File: config.mk
export PLATFORM = ihp-sg13g2
export DESIGN_NAME = sdram_host_port_flat
export DESIGN_NICKNAME = d
export VERILOG_FILES = /design/src/rtl/mem_pkg.sv /design/src/rtl/sdram_host_port_if.sv /design/src/rtl/sdram_host_port.sv /design/src/flat_wrapper.sv
export SDC_FILE = /design/constraint.sdc
export NUM_CORES = 1
export LEC_CHECK = 0
export ABC_AREA = 1
export BUFFER_PORTS_ARGS = -buffer_cell sg13g2_buf_2
export CORE_ASPECT_RATIO = 1.5
export CORE_UTILIZATION = 50
export CTS_BUF_LIST = sg13g2_buf_16
export CTS_CLUSTER_SIZE = 5
export DETAILED_ROUTE_END_ITERATION = 12
export PLACE_DENSITY = 0.77
export SKIP_LAST_GASP = 1
export SYNTH_ARGS = -nofsm -noshare
export SYNTH_HDL_FRONTEND = slang
export SYNTH_SLANG_ARGS = --single-unit
File: constraint.sdc
create_clock -name clk -period 2.2 [get_ports clk]
set_input_delay 0.22 -clock clk [delete_from_list [all_inputs] [get_ports clk]]
set_output_delay 0.22 -clock clk [all_outputs]
set_load 0.005 [all_outputs]
File: src/rtl/mem_pkg.sv
// Shared encodings, defaults and small helpers for the SDRAM host port.
package mem_pkg;

    localparam int unsigned DEF_TIMEOUT_CYCLES = 1023;
    localparam int unsigned DEF_GAP_CYCLES     = 2;
    localparam int unsigned ADDR_W             = 32;
    localparam int unsigned DATA_W             = 32;
    localparam int unsigned HALF_W             = 16;

    typedef enum logic [1:0] {
        SZ_BYTE = 2'd0,
        SZ_HALF = 2'd1,
        SZ_WORD = 2'd2,
        SZ_RSVD = 2'd3
    } size_e;

    typedef enum logic [2:0] {
        ST_IDLE    = 3'd0,
        ST_REQ     = 3'd1,
        ST_WAIT    = 3'd2,
        ST_RELEASE = 3'd3,
        ST_GAP     = 3'd4,
        ST_DONE    = 3'd5
    } state_e;

    typedef struct packed {
        logic              we;
        logic [ADDR_W-1:0] addr;
        logic [DATA_W-1:0] wdata;
        size_e             size;
    } cpu_req_t;

    // Misaligned halves/words and the reserved size are rejected before touching the controller.
    function automatic logic is_bad_req(input size_e sz, input logic [1:0] a);
        case (sz)
            SZ_HALF: is_bad_req = a[0];
            SZ_WORD: is_bad_req = (a != 2'b00);
            SZ_RSVD: is_bad_req = 1'b1;
            default: is_bad_req = 1'b0;
        endcase
    endfunction

    function automatic logic [DATA_W-1:0] load_data(input size_e sz, input logic odd,
                                                    input logic [DATA_W-1:0] buf_w);
        case (sz)
            SZ_BYTE: load_data = {24'd0, (odd ? buf_w[15:8] : buf_w[7:0])};
            SZ_HALF: load_data = {16'd0, buf_w[15:0]};
            default: load_data = buf_w;
        endcase
    endfunction

endpackage

File: src/rtl/sdram_host_port_if.sv
// Controller-side request/response bundle between the host port and the SDRAM controller.
interface sdram_host_port_if;
    import mem_pkg::*;

    logic [ADDR_W-1:0] address;
    logic              rw_req;
    logic              rw;
    logic [DATA_W-1:0] write_data;
    logic [1:0]        size;
    logic [HALF_W-1:0] read_data;
    logic              data_valid;

    modport master (
        output address, rw_req, rw, write_data, size,
        input  read_data, data_valid
    );

    modport slave (
        input  address, rw_req, rw, write_data, size,
        output read_data, data_valid
    );
endinterface

File: src/rtl/sdram_host_port.sv
// Bridges single CPU loads/stores onto a 16-bit SDRAM controller, splitting words into two halves.
module sdram_host_port
    import mem_pkg::*;
#(
    parameter int unsigned TIMEOUT_CYCLES = DEF_TIMEOUT_CYCLES,
    parameter int unsigned GAP_CYCLES     = DEF_GAP_CYCLES
) (
    input  logic              clk,
    input  logic              reset,
    input  logic              cpu_req,
    input  logic              cpu_we,
    input  logic [ADDR_W-1:0] cpu_addr,
    input  logic [DATA_W-1:0] cpu_wdata,
    input  logic [1:0]        cpu_size,
    output logic [DATA_W-1:0] cpu_rdata,
    output logic              cpu_ready,
    output logic              cpu_err,
    output logic              cpu_busy,
    sdram_host_port_if.master mem
);

    localparam int unsigned CNT_MAX = (TIMEOUT_CYCLES > GAP_CYCLES) ? TIMEOUT_CYCLES : GAP_CYCLES;
    localparam int unsigned CNT_W   = $clog2(CNT_MAX + 2);

    state_e            state_q, state_d;
    cpu_req_t          req_q, req_d;
    logic              phase_q, phase_d;
    logic              abort_q, abort_d;
    logic [CNT_W-1:0]  cnt_q, cnt_d;
    logic [DATA_W-1:0] rd_buf_q, rd_buf_d;
    logic [ADDR_W-1:0] address_q, address_d;
    logic              rw_q, rw_d;
    logic [DATA_W-1:0] write_data_q, write_data_d;
    logic [1:0]        size_q, size_d;
    logic              rw_req_q, rw_req_d;
    logic [DATA_W-1:0] cpu_rdata_q, cpu_rdata_d;
    logic              cpu_ready_q, cpu_ready_d;
    logic              cpu_err_q, cpu_err_d;
    logic              cpu_busy_q, cpu_busy_d;

    logic bad_c, word_c, timeout_c, gap_done_c;

    assign bad_c      = is_bad_req(req_q.size, req_q.addr[1:0]);
    assign word_c     = (req_q.size == SZ_WORD);
    assign timeout_c  = (cnt_q == CNT_W'(TIMEOUT_CYCLES - 1));
    assign gap_done_c = (GAP_CYCLES <= 1) || (cnt_q == CNT_W'(GAP_CYCLES - 1));

    // State register
    always_ff @(posedge clk or negedge reset) begin
        if (!reset) state_q <= ST_IDLE;
        else        state_q <= state_d;
    end

    // Next-state logic
    always_comb begin
        state_d = state_q;
        unique case (state_q)
            ST_IDLE:    if (cpu_req) state_d = ST_REQ;
            ST_REQ:     state_d = bad_c ? ST_IDLE : ST_WAIT;
            ST_WAIT: begin
                if (mem.data_valid)  state_d = ST_RELEASE;
                else if (timeout_c)  state_d = ST_GAP;
            end
            ST_RELEASE: if (!mem.data_valid || timeout_c) state_d = ST_GAP;
            ST_GAP: begin
                if (gap_done_c) begin
                    if (abort_q)                  state_d = ST_IDLE;
                    else if (word_c && !phase_q)  state_d = ST_REQ;
                    else                          state_d = ST_DONE;
                end
            end
            ST_DONE:    state_d = ST_IDLE;
            default:    state_d = ST_IDLE;
        endcase
    end

    // Datapath and output logic
    always_comb begin
        req_d        = req_q;
        phase_d      = phase_q;
        abort_d      = abort_q;
        cnt_d        = cnt_q;
        rd_buf_d     = rd_buf_q;
        address_d    = address_q;
        rw_d         = rw_q;
        write_data_d = write_data_q;
        size_d       = size_q;
        rw_req_d     = rw_req_q;
        cpu_rdata_d  = cpu_rdata_q;
        cpu_ready_d  = 1'b0;
        cpu_err_d    = 1'b0;
        cpu_busy_d   = (state_d != ST_IDLE);

        unique case (state_q)
            ST_IDLE: begin
                if (cpu_req) begin
                    req_d   = '{we: cpu_we, addr: cpu_addr, wdata: cpu_wdata, size: size_e'(cpu_size)};
                    phase_d = 1'b0;
                    abort_d = 1'b0;
                end
            end
            ST_REQ: begin
                if (bad_c) begin
                    cpu_err_d = 1'b1;
                end else begin
                    address_d = req_q.addr + (phase_q ? ADDR_W'(2) : ADDR_W'(0));
                    rw_d      = req_q.we;
                    size_d    = word_c ? SZ_HALF : req_q.size;
                    // Bytes sit in [7:0]; the controller steers lanes itself.
                    if (req_q.size == SZ_BYTE)
                        write_data_d = {24'd0, req_q.wdata[7:0]};
                    else
                        write_data_d = {16'd0, (phase_q ? req_q.wdata[31:16] : req_q.wdata[15:0])};
                    rw_req_d  = 1'b1;
                    cnt_d     = '0;
                end
            end
            ST_WAIT: begin
                cnt_d = cnt_q + CNT_W'(1);
                if (mem.data_valid) begin
                    rw_req_d = 1'b0;
                    if (!req_q.we) begin
                        if (phase_q) rd_buf_d[31:16] = mem.read_data;
                        else         rd_buf_d[15:0]  = mem.read_data;
                    end
                end else if (timeout_c) begin
                    rw_req_d  = 1'b0;
                    cpu_err_d = 1'b1;
                    abort_d   = 1'b1;
                    cnt_d     = '0;
                end
            end
            ST_RELEASE: begin
                cnt_d = cnt_q + CNT_W'(1);
                if (!mem.data_valid) begin
                    cnt_d = '0;
                end else if (timeout_c) begin
                    cpu_err_d = 1'b1;
                    abort_d   = 1'b1;
                    cnt_d     = '0;
                end
            end
            ST_GAP: begin
                cnt_d = cnt_q + CNT_W'(1);
                if (gap_done_c) begin
                    cnt_d = '0;
                    if (!abort_q) begin
                        if (word_c && !phase_q) begin
                            phase_d = 1'b1;
                        end else begin
                            cpu_ready_d = 1'b1;
                            if (!req_q.we)
                                cpu_rdata_d = load_data(req_q.size, req_q.addr[0], rd_buf_q);
                        end
                    end
                end
            end
            ST_DONE: begin
            end
            default: begin
            end
        endcase
    end

    // Datapath registers; reset clears everything, dropping rw_req immediately.
    always_ff @(posedge clk or negedge reset) begin
        if (!reset) begin
            req_q        <= '0;
            phase_q      <= 1'b0;
            abort_q      <= 1'b0;
            cnt_q        <= '0;
            rd_buf_q     <= '0;
            address_q    <= '0;
            rw_q         <= 1'b0;
            write_data_q <= '0;
            size_q       <= '0;
            rw_req_q     <= 1'b0;
            cpu_rdata_q  <= '0;
            cpu_ready_q  <= 1'b0;
            cpu_err_q    <= 1'b0;
            cpu_busy_q   <= 1'b0;
        end else begin
            req_q        <= req_d;
            phase_q      <= phase_d;
            abort_q      <= abort_d;
            cnt_q        <= cnt_d;
            rd_buf_q     <= rd_buf_d;
            address_q    <= address_d;
            rw_q         <= rw_d;
            write_data_q <= write_data_d;
            size_q       <= size_d;
            rw_req_q     <= rw_req_d;
            cpu_rdata_q  <= cpu_rdata_d;
            cpu_ready_q  <= cpu_ready_d;
            cpu_err_q    <= cpu_err_d;
            cpu_busy_q   <= cpu_busy_d;
        end
    end

    assign cpu_rdata      = cpu_rdata_q;
    assign cpu_ready      = cpu_ready_q;
    assign cpu_err        = cpu_err_q;
    assign cpu_busy       = cpu_busy_q;
    assign mem.address    = address_q;
    assign mem.rw_req     = rw_req_q;
    assign mem.rw         = rw_q;
    assign mem.write_data = write_data_q;
    assign mem.size       = size_q;

endmodule

File: src/flat_wrapper.sv
// flat-port wrapper written by rule: the top's interface ports become plain ports
module sdram_host_port_flat import mem_pkg::*;
#(
    parameter int unsigned TIMEOUT_CYCLES = DEF_TIMEOUT_CYCLES,
    parameter int unsigned GAP_CYCLES     = DEF_GAP_CYCLES
)
  (clk, reset, cpu_req, cpu_we, cpu_addr, cpu_wdata, cpu_size, cpu_rdata, cpu_ready, cpu_err, cpu_busy, mem_address, mem_rw_req, mem_rw, mem_write_data, mem_size, mem_read_data, mem_data_valid);
  sdram_host_port_if mem_i ();
  input  logic clk;
  input  logic reset;
  input  logic cpu_req;
  input  logic cpu_we;
  input  logic [ADDR_W-1:0] cpu_addr;
  input  logic [DATA_W-1:0] cpu_wdata;
  input  logic [1:0] cpu_size;
  output logic [DATA_W-1:0] cpu_rdata;
  output logic cpu_ready;
  output logic cpu_err;
  output logic cpu_busy;
  output wire logic [$bits(mem_i.address)-1:0] mem_address;
  output wire logic [$bits(mem_i.rw_req)-1:0] mem_rw_req;
  output wire logic [$bits(mem_i.rw)-1:0] mem_rw;
  output wire logic [$bits(mem_i.write_data)-1:0] mem_write_data;
  output wire logic [$bits(mem_i.size)-1:0] mem_size;
  input wire logic [$bits(mem_i.read_data)-1:0] mem_read_data;
  input wire logic [$bits(mem_i.data_valid)-1:0] mem_data_valid;
  assign mem_address = mem_i.address;
  assign mem_rw_req = mem_i.rw_req;
  assign mem_rw = mem_i.rw;
  assign mem_write_data = mem_i.write_data;
  assign mem_size = mem_i.size;
  assign mem_i.read_data = mem_read_data;
  assign mem_i.data_valid = mem_data_valid;
  sdram_host_port #(.TIMEOUT_CYCLES(TIMEOUT_CYCLES), .GAP_CYCLES(GAP_CYCLES)) u_core (.clk(clk), .reset(reset), .cpu_req(cpu_req), .cpu_we(cpu_we), .cpu_addr(cpu_addr), .cpu_wdata(cpu_wdata), .cpu_size(cpu_size), .cpu_rdata(cpu_rdata), .cpu_ready(cpu_ready), .cpu_err(cpu_err), .cpu_busy(cpu_busy), .mem(mem_i));
endmodule
## Word-level counts from Yosys, hierarchy flattened

Index checks and enable logic that the tools add are counted.

| cells by class | value |
|---|---|
| muxes and demuxes | 44 |
| bitwise logic cells | 5 |
| reduce and logical (&&, ||, !) cells | 21 |
| equal/unequal tests | 17 |
| $add $sub $neg | 2 |

Operators by type and width:

| operator | count |
|---|---|
| 32-bit case mux with 2 select lines | 1 |
| 11-bit 2-to-1 mux | 5 |
| 11-bit case mux with 4 select lines | 1 |
| 32-bit adder | 1 |
| 16-bit 2-to-1 mux | 2 |
| 3-bit 2-to-1 mux | 7 |
| 1-bit 2-to-1 mux | 18 |
| 3-bit case mux with 5 select lines | 1 |
| 4-bit AND reduction | 3 |
| 11-bit by 1-bit adder with 11-bit output, second input constant | 1 |
| 11-bit by 1-bit equality test with 1-bit output, second input constant | 1 |
| 11-bit by 10-bit equality test with 1-bit output, second input constant | 1 |
| 2-bit != test, second input constant | 5 |
| 5-bit AND reduction | 2 |
| 1-bit case mux with 3 select lines | 3 |
| 8-bit 2-to-1 mux | 1 |
| 3-bit by 2-bit equality test with 1-bit output, second input constant | 2 |
| 2-bit 2-to-1 mux | 3 |
| 2-bit AND reduction | 3 |
| 2-bit nonzero test | 3 |
| 3-bit nonzero test | 2 |
| 1-bit NOT | 5 |
| 2-bit equality test, second input constant | 2 |
| 2-bit by 1-bit != test with 1-bit output, second input constant | 2 |
| other kinds (12) | 14 |

| word-level totals | value |
|---|---|
| word-level logic and storage cells | 108 |
| output and inout bits | 103 |
| bits of input ports | 87 |
| register bits | 218 |

## Depth between registers and ports, before layout

Gate-level depths: netlist of run 1.

| logic depth | value |
|---|---|
| word-level depth | 7 |
| gate-level depth with buffers | 12 |
| depth with buffers taken out | 12 |

## Worst setup path after synthesis of run 1

Ideal clock, no wire load.

| path | value |
|---|---|
| path kind | reg2reg |
| start point | register u_core.req_q[35] (netlist name) |
| end point | register u_core.address_q[29] (netlist: u_core.mem.address[29]) |
| required time | 2.073 ns |
| path buffers | 0 |
| library setup time | 0.127 ns |
| stages on the path, launching flop included | 13 |
| arrival | 1.890 ns |
| path slack | 0.183 ns |
| cell sequence | dfrbpq_1 nand3_1 nor3_2 nand4_1 nor3_2 nand4_1 nor3_2 nand4_1 nor3_2 nand2_1 nor2_1 nor2_1 o21ai_1 |

| on the way | value |
|---|---|
| cells in the longest elaborated chain, start to end | 4 |
| elaborated cells between the ends (all ways) | 5 |
| those cells by class | add/sub (1); mux (1); bitwise (1); reduce/logical (2) |

Ends and longest elaborated chain:

| what | line | RTL |
|---|---|---|
| start, declared | sdram_host_port.sv:26 | `cpu_req_t req_q, req_d;` |
| start signal, assigned | sdram_host_port.sv:183 | `req_q <= req_d;` |
| parallel branches: the longest is 4 deep, another holds 32-bit adder | - |  |
| end signal, assigned | sdram_host_port.sv:188 | `address_q <= address_d;` |
| end, declared | sdram_host_port.sv:31 | `logic [ADDR_W-1:0] address_q, address_d;` |

Parallel ways; which one is timed is not known.
A chain may end at the register's enable or synchronous reset.

## Final worst setup path of run 1

| path | value |
|---|---|
| start point | register u_core.req_q[36] (netlist name) |
| end point | register u_core.address_q[31] (netlist: u_core.mem.address[31]) |

| on the way | value |
|---|---|
| cells in the longest elaborated chain, start to end | 1 |

Ends and longest elaborated chain:

| what | line | RTL |
|---|---|---|
| 32-bit adder | sdram_host_port.sv:106 | `address_d = req_q.addr + (phase_q ? ADDR_W'(2) : ADDR_W'(0));` |

Every way passes these cells.

==> flow_metrics.tcl, run 1 <==
set metrics [dict create \
    finish.net_count 1281 \
    yosysWarnings 1 \
    p_per_area_nw_per_um2 720.0 \
    ys_types 24 \
    post_dp_cell_area_sq_um 17930 \
    tightest_slew_ns 0.3529 \
    setup_violations 0 \
    cts_hold_buf 0 \
    register_area_sq_um 9896 \
    rr_worst_depth 13 \
    irDropWorstVdd_mv 8.914 \
    dp_cells 1132 \
    post-place-ws_ns 0.05108 \
    finalWirelength_um 31900 \
    ant_nets 0 \
    r2r_start "u_core.req_q[36]$_DFFE_PN0P_" \
    hold_slack_ns 0.1380 \
    fill_cells 1446 \
    rows 57 \
    start_kind "flip-flop" \
    timing.final.crit_share 0.9504 \
    n_antenna_cell 0 \
    clock-sinks 202 \
    grt_pass1_wl_um 48330 \
    ys_seq_area_frac 0.6205 \
    slew_headroom 0.8593 \
    antenna_found_initial 0 \
    die_area_sq_um 45880 \
    crit_required_ns 2.34 \
    startpoint "u_core.req_q[36]$_DFFE_PN0P_" \
    start_util 0.5089 \
    routed_via_density 5.810 \
    worst_path_most_repeated_cell "nor3_2" \
    gr-total-overflow 0 \
    status "complete, no violations" \
    final_area_sq_um 20600 \
    track_usage 0.09163 \
    dieWidth_um 180.8 \
    clock_skew_ns 0.007785 \
    dr_total_vias 6972 \
    synth_seq_cells 202 \
    cap_viol_max_count 0 \
    slowest_stage "nor3_2" \
    final_cell_mix "dfrbpq_1 (202), buf_2 (177), nand2_1 (161)" \
    slowest_delay_ns 0.22 \
    drt_first_pass_iters 4 \
    critPathArrivalTime_ns 2.23 \
    nWellTaps 0 \
    holdCritPathClass "in -> reg" \
    path_clk_slew_ns 0.02 \
    drive_above_1_share 0.2000 \
    drc 0 \
    timing.final.ws_setup_ns 0.1091 \
    synth_area_sq_um 15950 \
    fmax_mhz 478.3 \
    path_max_fanout 6 \
    worst_r2r_endpoint "u_core.mem.address[31]$_DFFE_PN0P_" \
    final_common_cell "dfrbpq_1" \
    cts_setup_buffers 0 \
    worstSetupPathType "reg -> reg" \
    dr.first_iter.drc_count 289 \
    wl_per_cell_um 26.58 \
    core_sq_um 31340 \
    slew_violations 0 \
    final_cells 1200 \
    cts_buffers 50 \
    endpoint "u_core.mem.address[31]$_DFFE_PN0P_" \
    clockBufferDepth 3 \
    synth_area_per_cell_sq_um 17.66 \
    grt_max_degree 9 \
    grt_pass1_vias 6979 \
    power.leakage_uw 0.8438 \
    io_buffers 173 \
    fp.dieH_um 253.7 \
    ctsResizeCount 0 \
    cts_tree "done" \
    clock_latency_ns 0.27 \
    multi_input_area_sq_um 5175 \
    synth_cells 903 \
    r2r_slack_ns 0.11 \
    htreeDepth 3 \
    finalCriticalPeriod_ns 2.091 \
    cts_root_buf "buf_16" \
    rsz0062_at_grt "yes" \
    syn_to_final_growth_pct 29.17 \
    pin_count 190 \
    dp_hpwl_um 24430 \
    place.gp.congestion 0.5463 \
    end_kind "flip-flop" \
    drv_fanout 0 \
    finalHoldViolCount 0 \
    crit_chain "nand3_1, nor3_2, nand4_1, nor3_2, nand4_1, nor3_2, nand4_1, buf_2, nor3_2, nand3_1, nand2b_1, nand3_1, nand2_1" \
]
worst min path at each step:
stage | from | to | slack, ns | depth (start not counted)
after detailed placement | u_core.mem.size[1]$_DFFE_PN0P_ | u_core.mem.size[1]$_DFFE_PN0P_ | 0.27 | 1
after CTS | mem_read_data[9] | u_core.rd_buf_q[9]$_DFFE_PN0P_ | 0.11 | 3
after global placement | u_core.mem.size[1]$_DFFE_PN0P_ | u_core.mem.size[1]$_DFFE_PN0P_ | 0.27 | 1
after floorplan | u_core.mem.size[1]$_DFFE_PN0P_ | u_core.mem.size[1]$_DFFE_PN0P_ | 0.26 | 1
after global routing | cpu_addr[19] | u_core.req_q[53]$_DFFE_PN0P_ | 0.1 | 3
final | cpu_addr[1] | u_core.req_q[35]$_DFFE_PN0P_ | 0.14 | 3
area by class of cell:
type | instances | share of cell area
sequential | 202 | 0.4804
clock inverter | 1 | 0.0005285
clock buffer | 57 | 0.1255
multi-input combinational | 559 | 0.2512
tie | 16 | 0.005637
timing repair buffer | 280 | 0.1142
inverter | 85 | 0.02246
cell usage after synthesis:
cell type / count / area share
nand2_1: 161 / 0.073
nor3_1: 18 / 0.010
a22oi_1: 1 / 0.00068
nand2b_1: 27 / 0.015
and4_1: 1 / 0.00091
nand4_1: 6 / 0.0041
nor3_2: 4 / 0.0041
a21oi_1: 45 / 0.026
mux2_1: 41 / 0.047
nor2b_1: 3 / 0.0017
a21o_1: 1 / 0.00080
nor2_1: 76 / 0.035
o21ai_1: 135 / 0.077
nor4_1: 3 / 0.0020
nand3_1: 17 / 0.0097
mux2_2: 1 / 0.0013
tielo: 1 / 0.00046
a221oi_1: 1 / 0.00091
and3_1: 3 / 0.0024
nand3b_1: 2 / 0.0016
inv_1: 85 / 0.029
buf_1: 56 / 0.025
xnor2_1: 13 / 0.012
dfrbpq_1: 202 / 0.62
metrics by stage:
stage	TNS, ns	total power (uW)	util
6_report	0	14830	0.6573
5_1_grt	-0.09001	15410	0.6573
4_1_cts	0	14890	0.6550
3_5_place_dp	0	9720	0.5721
3_3_place_gp	0	9637	0.5721
2_1_floorplan	0	8688	-
where the power goes:
group          internal (uW)  switching [uW]  total, uW
combinational           1140            1300       2440
sequential              6780             488       7260
clock                   3750            1370       5130
total                  11700            3160      14800
cells by family (layout without fill, tap and decap cells):
logic type,after synthesis,after routing,synth area share
AOI/OAI and AO/OA,183,183,0.1048
and+or+nand+nor,321,321,0.1600
xor gates and xnor gates,13,13,0.01183
muxes,42,42,0.04790
buffers and inverters,141,423,0.05450
DFF,202,202,0.6205
other,1,16,0.0004551
sequential cells by signal, summed over array words and instances, names as in the netlist:
register               cells
u_core.mem.rw_req          1
u_core.mem.rw              1
u_core.rd_buf_q           32
u_core.cpu_rdata          32
u_core.abort_q             1
u_core.cpu_ready           1
u_core.state_q             3
u_core.phase_q             1
u_core.mem.write_data     16
u_core.cpu_busy            1
u_core.req_q              67
u_core.mem.size            2
u_core.cnt_q              11
u_core.mem.address        32
u_core.cpu_err             1
metal layers:
| layer | vias up | wire (um) | track usage |
|---|---|---|---|
| Metal4 | 0 | 633 | 0 |
| Metal5 | - | 0 | 0 |
| Metal3 | 113 | 13000 | 0.1286 |
| Metal1 | 3687 | - | - |
| Metal2 | 3172 | 18270 | 0.2521 |
worst max-delay path: cells and delay by family (launching register included):
kind	cells	cell delay [ns]
buffers and inverters	1	0.12
and+or+nand+nor	12	1.66
DFF	1	0.19
Power figures use the tool's default switching activity.
==> run 2: changes to the inputs <==
Settings changed: CORE_UTILIZATION 50 to 37, PLACE_DENSITY 0.77 to 0.6.
==> run 2 against run 1 <==
Setup slack worse by 0.093 ns. Power is essentially flat. Hold slack got worse by 0.0010 ns. Die area increased by 29%. Critical path depth increased by 11. Fmax is 4.3% lower. Sequential share of layout area is 0.31 points lower. Register-to-register slack worse by 0.09 ns. Wire length grew 1.4%. Global-route usage fell by 2.0 points. Design area rose by 0.68%. Largest power group unchanged.
==> flow_metrics.tcl, run 2 (synthesis gave the netlist of run 1 again) <==
set metrics [dict create \
    status "complete, no violations" \
    cts_root_buf "buf_16" \
    end_kind "flip-flop" \
    critPathArrivalTime_ns 2.31 \
    path_clk_slew_ns 0.02 \
    final_common_cell "dfrbpq_1" \
    clock_skew_ns 0.008963 \
    slew_violations 0 \
    drt_first_pass_iters 4 \
    antenna_found_initial 0 \
    largest_reg_flops 67 \
    fmax_mhz 457.9 \
    core_sq_um 42150 \
    crit_chain "nand3_1, nor3_2, buf_1, buf_1, buf_1, buf_1, buf_1, buf_1, buf_1, buf_1, buf_1, buf_1, buf_1, buf_1, buf_1, buf_1, buf_1, buf_1, buf_1, buf_1, nand3_1, nand2b_1, nand3_1, o21ai_1" \
    gr-total-overflow 0 \
    rsz0062_at_grt "yes" \
    setup_violations 0 \
    p_per_area_nw_per_um2 714.7 \
    top_register "u_core.req_q" \
    place.gp.congestion 0.5438 \
    dr_total_vias 6831 \
    routed_via_density 5.608 \
    fp.dieH_um 289.3 \
    cts_buffers 50 \
    slew_headroom 0.8516 \
    finalHoldViolCount 0 \
    drc 0 \
    cts_tree "done" \
    timing.final.ws_setup_ns 0.01614 \
    cap_viol_max_count 0 \
    ant_nets 0 \
    rows 66 \
    clock_latency_ns 0.26 \
    drv_fanout 0 \
    dr.first_iter.drc_count 359 \
    worst_path_most_repeated_cell "buf_1" \
    start_util 0.3783 \
    die_area_sq_um 59160 \
    timing.final.crit_share 0.9927 \
    dieWidth_um 204.5 \
    irDropWorstVdd_mv 5.968 \
    finalWirelength_um 32340 \
    nWellTaps 0 \
    drive_above_1_share 0.1987 \
    cts_hold_buf 0 \
    clock-sinks 202 \
    slowest_delay_ns 0.19 \
    grt_max_degree 9 \
    finish.net_count 1299 \
    holdCritPathClass "in -> reg" \
    n_antenna_cell 0 \
    timing.setup.tns_ns 0 \
    track_usage 0.07152 \
    path_max_fanout 3 \
    grt_pass1_wl_um 48940 \
    post_dp_cell_area_sq_um 17940 \
    grt_pass1_vias 7048 \
    slowest_stage "dfrbpq_2" \
    worstSetupPathType "reg -> reg" \
    wl_per_cell_um 26.55 \
    pin_count 190 \
    crit_required_ns 2.33 \
    tightest_slew_ns 0.3720 \
    syn_to_final_growth_pct 30.05 \
    r2r_slack_ns 0.02 \
    final_area_sq_um 20740 \
    post-place-ws_ns 0.09487 \
    power.leakage_uw 1.490 \
    finalCriticalPeriod_ns 2.184 \
    clockBufferDepth 3 \
    dp_hpwl_um 25400 \
    start_kind "flip-flop" \
    final_cell_mix "dfrbpq_1 (200), buf_2 (176), nand2_1 (161)" \
    io_buffers 173 \
    htreeDepth 3 \
]
[run 2: cell count changes in the layout (fill, tap and decap cells not counted), sizes merged]
cell  delta
buf     +18
[run 2: layer usage]
layer / wire length, um / vias to the layer above / global-route usage / share of wire
Metal4: 357 / 0 / 0.0001481 / 0.011
Metal5: 0 / - / 0 / 0
Metal1: - / 3736 / - / -
Metal3: 13730 / 65 / 0.1088 / 0.42
Metal2: 18260 / 3030 / 0.1847 / 0.56
[run 2: what timing repair did]
action	4_1_cts	5_1_grt
setup buffers	0	27
resized for setup	0	2
setup endpoints to repair	0	7
[run 2: final timing paths]
kind,start,cells past startpoint,endpoint
min in group asynchronous,reset,2,u_core.cnt_q[3]$_DFFE_PN0P_
hold reg to reg,u_core.mem.size[1]$_DFFE_PN0P_,1,u_core.mem.size[1]$_DFFE_PN0P_
setup reg to reg,u_core.req_q[35]$_DFFE_PN0P_,24,u_core.mem.address[7]$_DFFE_PN0P_
hold / removal,cpu_addr[24],3,u_core.req_q[58]$_DFFE_PN0P_
setup / recovery,u_core.req_q[35]$_DFFE_PN0P_,24,u_core.mem.address[7]$_DFFE_PN0P_
max in group asynchronous,reset,4,u_core.req_q[24]$_DFFE_PN0P_
[run 2: worst max-delay path, delay by kind of cell, from the launching register on]
family	cells	cell delay [ns]
AO/OA/AOI/OAI	1	0.05
flip-flops	1	0.19
buffers and inverters	18	1.29
AND/OR/NAND/NOR	5	0.52
[run 2: report_power, final]
group          internal [uW]  total (uW)  switching (uW)
sequential              6780        7270             487
clock                   3760        5140            1380
combinational           1150        2410            1270
total                  11700       14800            3140
[run 2: metrics by stage]
stage	power (uW)	utilization	instances	hold WS, ns
floorplan	8688	-	918	0.2649
global placement	9710	0.4257	1133	0.2686
detailed placement	9757	0.4257	1133	0.2726
CTS	14930	0.4873	1191	0.1035
global route	15490	0.4920	1218	0.1052
finish	14820	0.4920	1218	0.1370
[run 2: layout make-up]
class                           instances  area (sq um)
Tie cell                               16         116.1
Multi-Input combinational cell        559          5175
Sequential cell                       202          9899
Clock buffer                           57          2586
Clock inverter                          1         10.89
Inverter                               85         462.7
Timing Repair Buffer                  298          2489
Fill cell                            2390         21410
==> run 3: changes to the inputs <==
Settings changed: CORE_MARGIN set to 20, PLACE_DENSITY 0.6 to unset, REMOVE_ABC_BUFFERS set to 1.
==> run 3 against run 2 <==
Sequential share of layout area is 0.084 points higher. Critical path depth fell by 10. Register-to-register slack improved by 0.08 ns. Hold slack lost 0.0042 ns. Critical path type unchanged. Critical endpoint is now u_core.mem.address[29]$_DFFE_PN0P_. Largest cell class unchanged.
==> flow_metrics.tcl, run 3 (synthesis gave the netlist of run 1 again) <==
set metrics [dict create \
    status "complete, no violations" \
    n_antenna_cell 0 \
    fmax_mhz 475.7 \
    final_common_cell "dfrbpq_1" \
    drc 0 \
    fp.dieH_um 294.3 \
    drv_fanout 0 \
    post-place-ws_ns -0.01019 \
    final_cell_mix "dfrbpq_1 (200), buf_2 (180), nand2_1 (160)" \
    gr-total-overflow 0 \
    wl_per_cell_um 26.74 \
    wl_metal2_um 18000 \
    drt_first_pass_iters 4 \
    top_usage_layer "Metal2" \
    wl_metal4_um 772 \
    gr-usage-metal3 0.1051 \
    timing.final.ws_setup_ns 0.09771 \
    use_metal2 0.1806 \
    cap_viol_max_count 0 \
    core_sq_um 42150 \
    dp_hpwl_um 25280 \
    rows 66 \
    finalCriticalPeriod_ns 2.102 \
    power.leakage_uw 1.496 \
    clock_latency_ns 0.26 \
    slew_headroom 0.8595 \
    htreeDepth 3 \
    clock_skew_ns 0.003929 \
    path_max_fanout 5 \
    largest_reg_flops 67 \
    grt_max_degree 9 \
    finalHoldViolCount 0 \
    crit_required_ns 2.33 \
    drive_above_1_share 0.2038 \
    utilization 0.4911 \
    dr_total_vias 6760 \
    worstSetupPathType "reg -> reg" \
    cts_root_buf "buf_16" \
    p_per_area_nw_per_um2 716.0 \
    nWellTaps 0 \
    ant_nets 0 \
    syn_to_final_growth_pct 29.82 \
    grt_pass1_wl_um 48500 \
    holdPathStages 3 \
    routed_via_density 5.578 \
    slew_violations 0 \
    cts_tree "done" \
    tightest_slew_ns 0.3523 \
    place.gp.congestion 0.5371 \
    start_util 0.3783 \
    final_area_sq_um 20700 \
    timing.final.crit_share 0.9556 \
    cts_hold_buf 0 \
    end_kind "flip-flop" \
    setup_violations 0 \
    antenna_found_initial 0 \
    start_kind "flip-flop" \
    track_usage 0.06914 \
    io_buffers 173 \
    rr_worst_depth 14 \
    dr_wl_metal3_um 13640 \
    grtUsagemetal4 0 \
    holdCritPathClass "in -> reg" \
    path_clk_slew_ns 0.02 \
    finalWirelength_um 32410 \
    finish.net_count 1293 \
    dieWidth_um 209.5 \
    die_area_sq_um 61650 \
    post_dp_cell_area_sq_um 17980 \
    clock-sinks 202 \
    rsz0062_at_grt "yes" \
    critPathArrivalTime_ns 2.24 \
    top_register "u_core.req_q" \
    irDropWorstVdd_mv 7.797 \
    clockBufferDepth 3 \
    grt_pass1_vias 6918 \
    dr.first_iter.drc_count 237 \
    cts_buffers 50 \
    pin_count 190 \
]
==> run 3: cell types whose count changed in the layout (fill, tap and decap cells not counted), sizes merged <==
| cell | delta |
|---|---|
| buf | -6 |
==> run 3: layout make-up <==
cell class	count	area, sq um
fillers	2370	21450
flip-flops and latches	202	9899
multi-input cells	559	5182
clock buffers	57	2586
repair buffers	292	2446
inverters	85	462.7
tie cells	16	116.1
clock inverters	1	10.89
==> run 3: path summary, 6_finish.rpt <==
kind	from	to	slack, ns
min	cpu_wdata[16]	u_core.req_q[18]$_DFFE_PN0P_	0.13
min in group asynchronous	reset	u_core.req_q[33]$_DFFE_PN0P_	0.24
max in group asynchronous	reset	u_core.rd_buf_q[15]$_DFFE_PN0P_	1.30
min reg2reg	u_core.mem.size[1]$_DFFE_PN0P_	u_core.mem.size[1]$_DFFE_PN0P_	0.28
max	u_core.phase_q$_DFFE_PN0P_	u_core.mem.address[29]$_DFFE_PN0P_	0.1
max reg2reg	u_core.phase_q$_DFFE_PN0P_	u_core.mem.address[29]$_DFFE_PN0P_	0.1
==> run 3: critical path, cell delays in order (launching register included) <==
cell and delay, ns:
dfrbpq_1 0.18, nand3_1 0.14, nor3_2 0.17, nand4_1 0.20, nor3_2 0.15, nand4_1 0.19, nor3_2 0.19, nand4_1 0.14
buf_2 0.11, nor3_2 0.16, buf_2 0.13, nand2_2 0.06, nor2_2 0.05, nor2_1 0.04, o21ai_1 0.07
==> run 3: through the flow <==
step / total power (uW) / setup TNS, ns / instances / hold slack, ns
2_1_floorplan: 8746 / -19.62 / 862 / 0.2649
3_3_place_gp: 9689 / 0 / 1139 / 0.2681
3_5_place_dp: 9756 / -0.01019 / 1139 / 0.2714
4_1_cts: 14930 / 0 / 1197 / 0.09925
5_1_grt: 15450 / -0.1801 / 1212 / 0.09705
6_report: 14820 / 0 / 1212 / 0.1328
==> run 3: routing by layer <==
layer	up-vias	part of all wire
Metal1	3713	-
Metal2	2957	0.56
Metal3	90	0.42
Metal4	0	0.024
Metal5	-	0
==> run 3: repair_timing <==
action                     4_1_cts  5_1_grt
gates resized for setup          0        4
setup buffers                    0       15
setup endpoints to repair        0        6
==> run 3: report_power, final <==
group          internal (uW)  switching [uW]
Clock                   3760            1370
Combinational           1160            1300
Sequential              6780             463
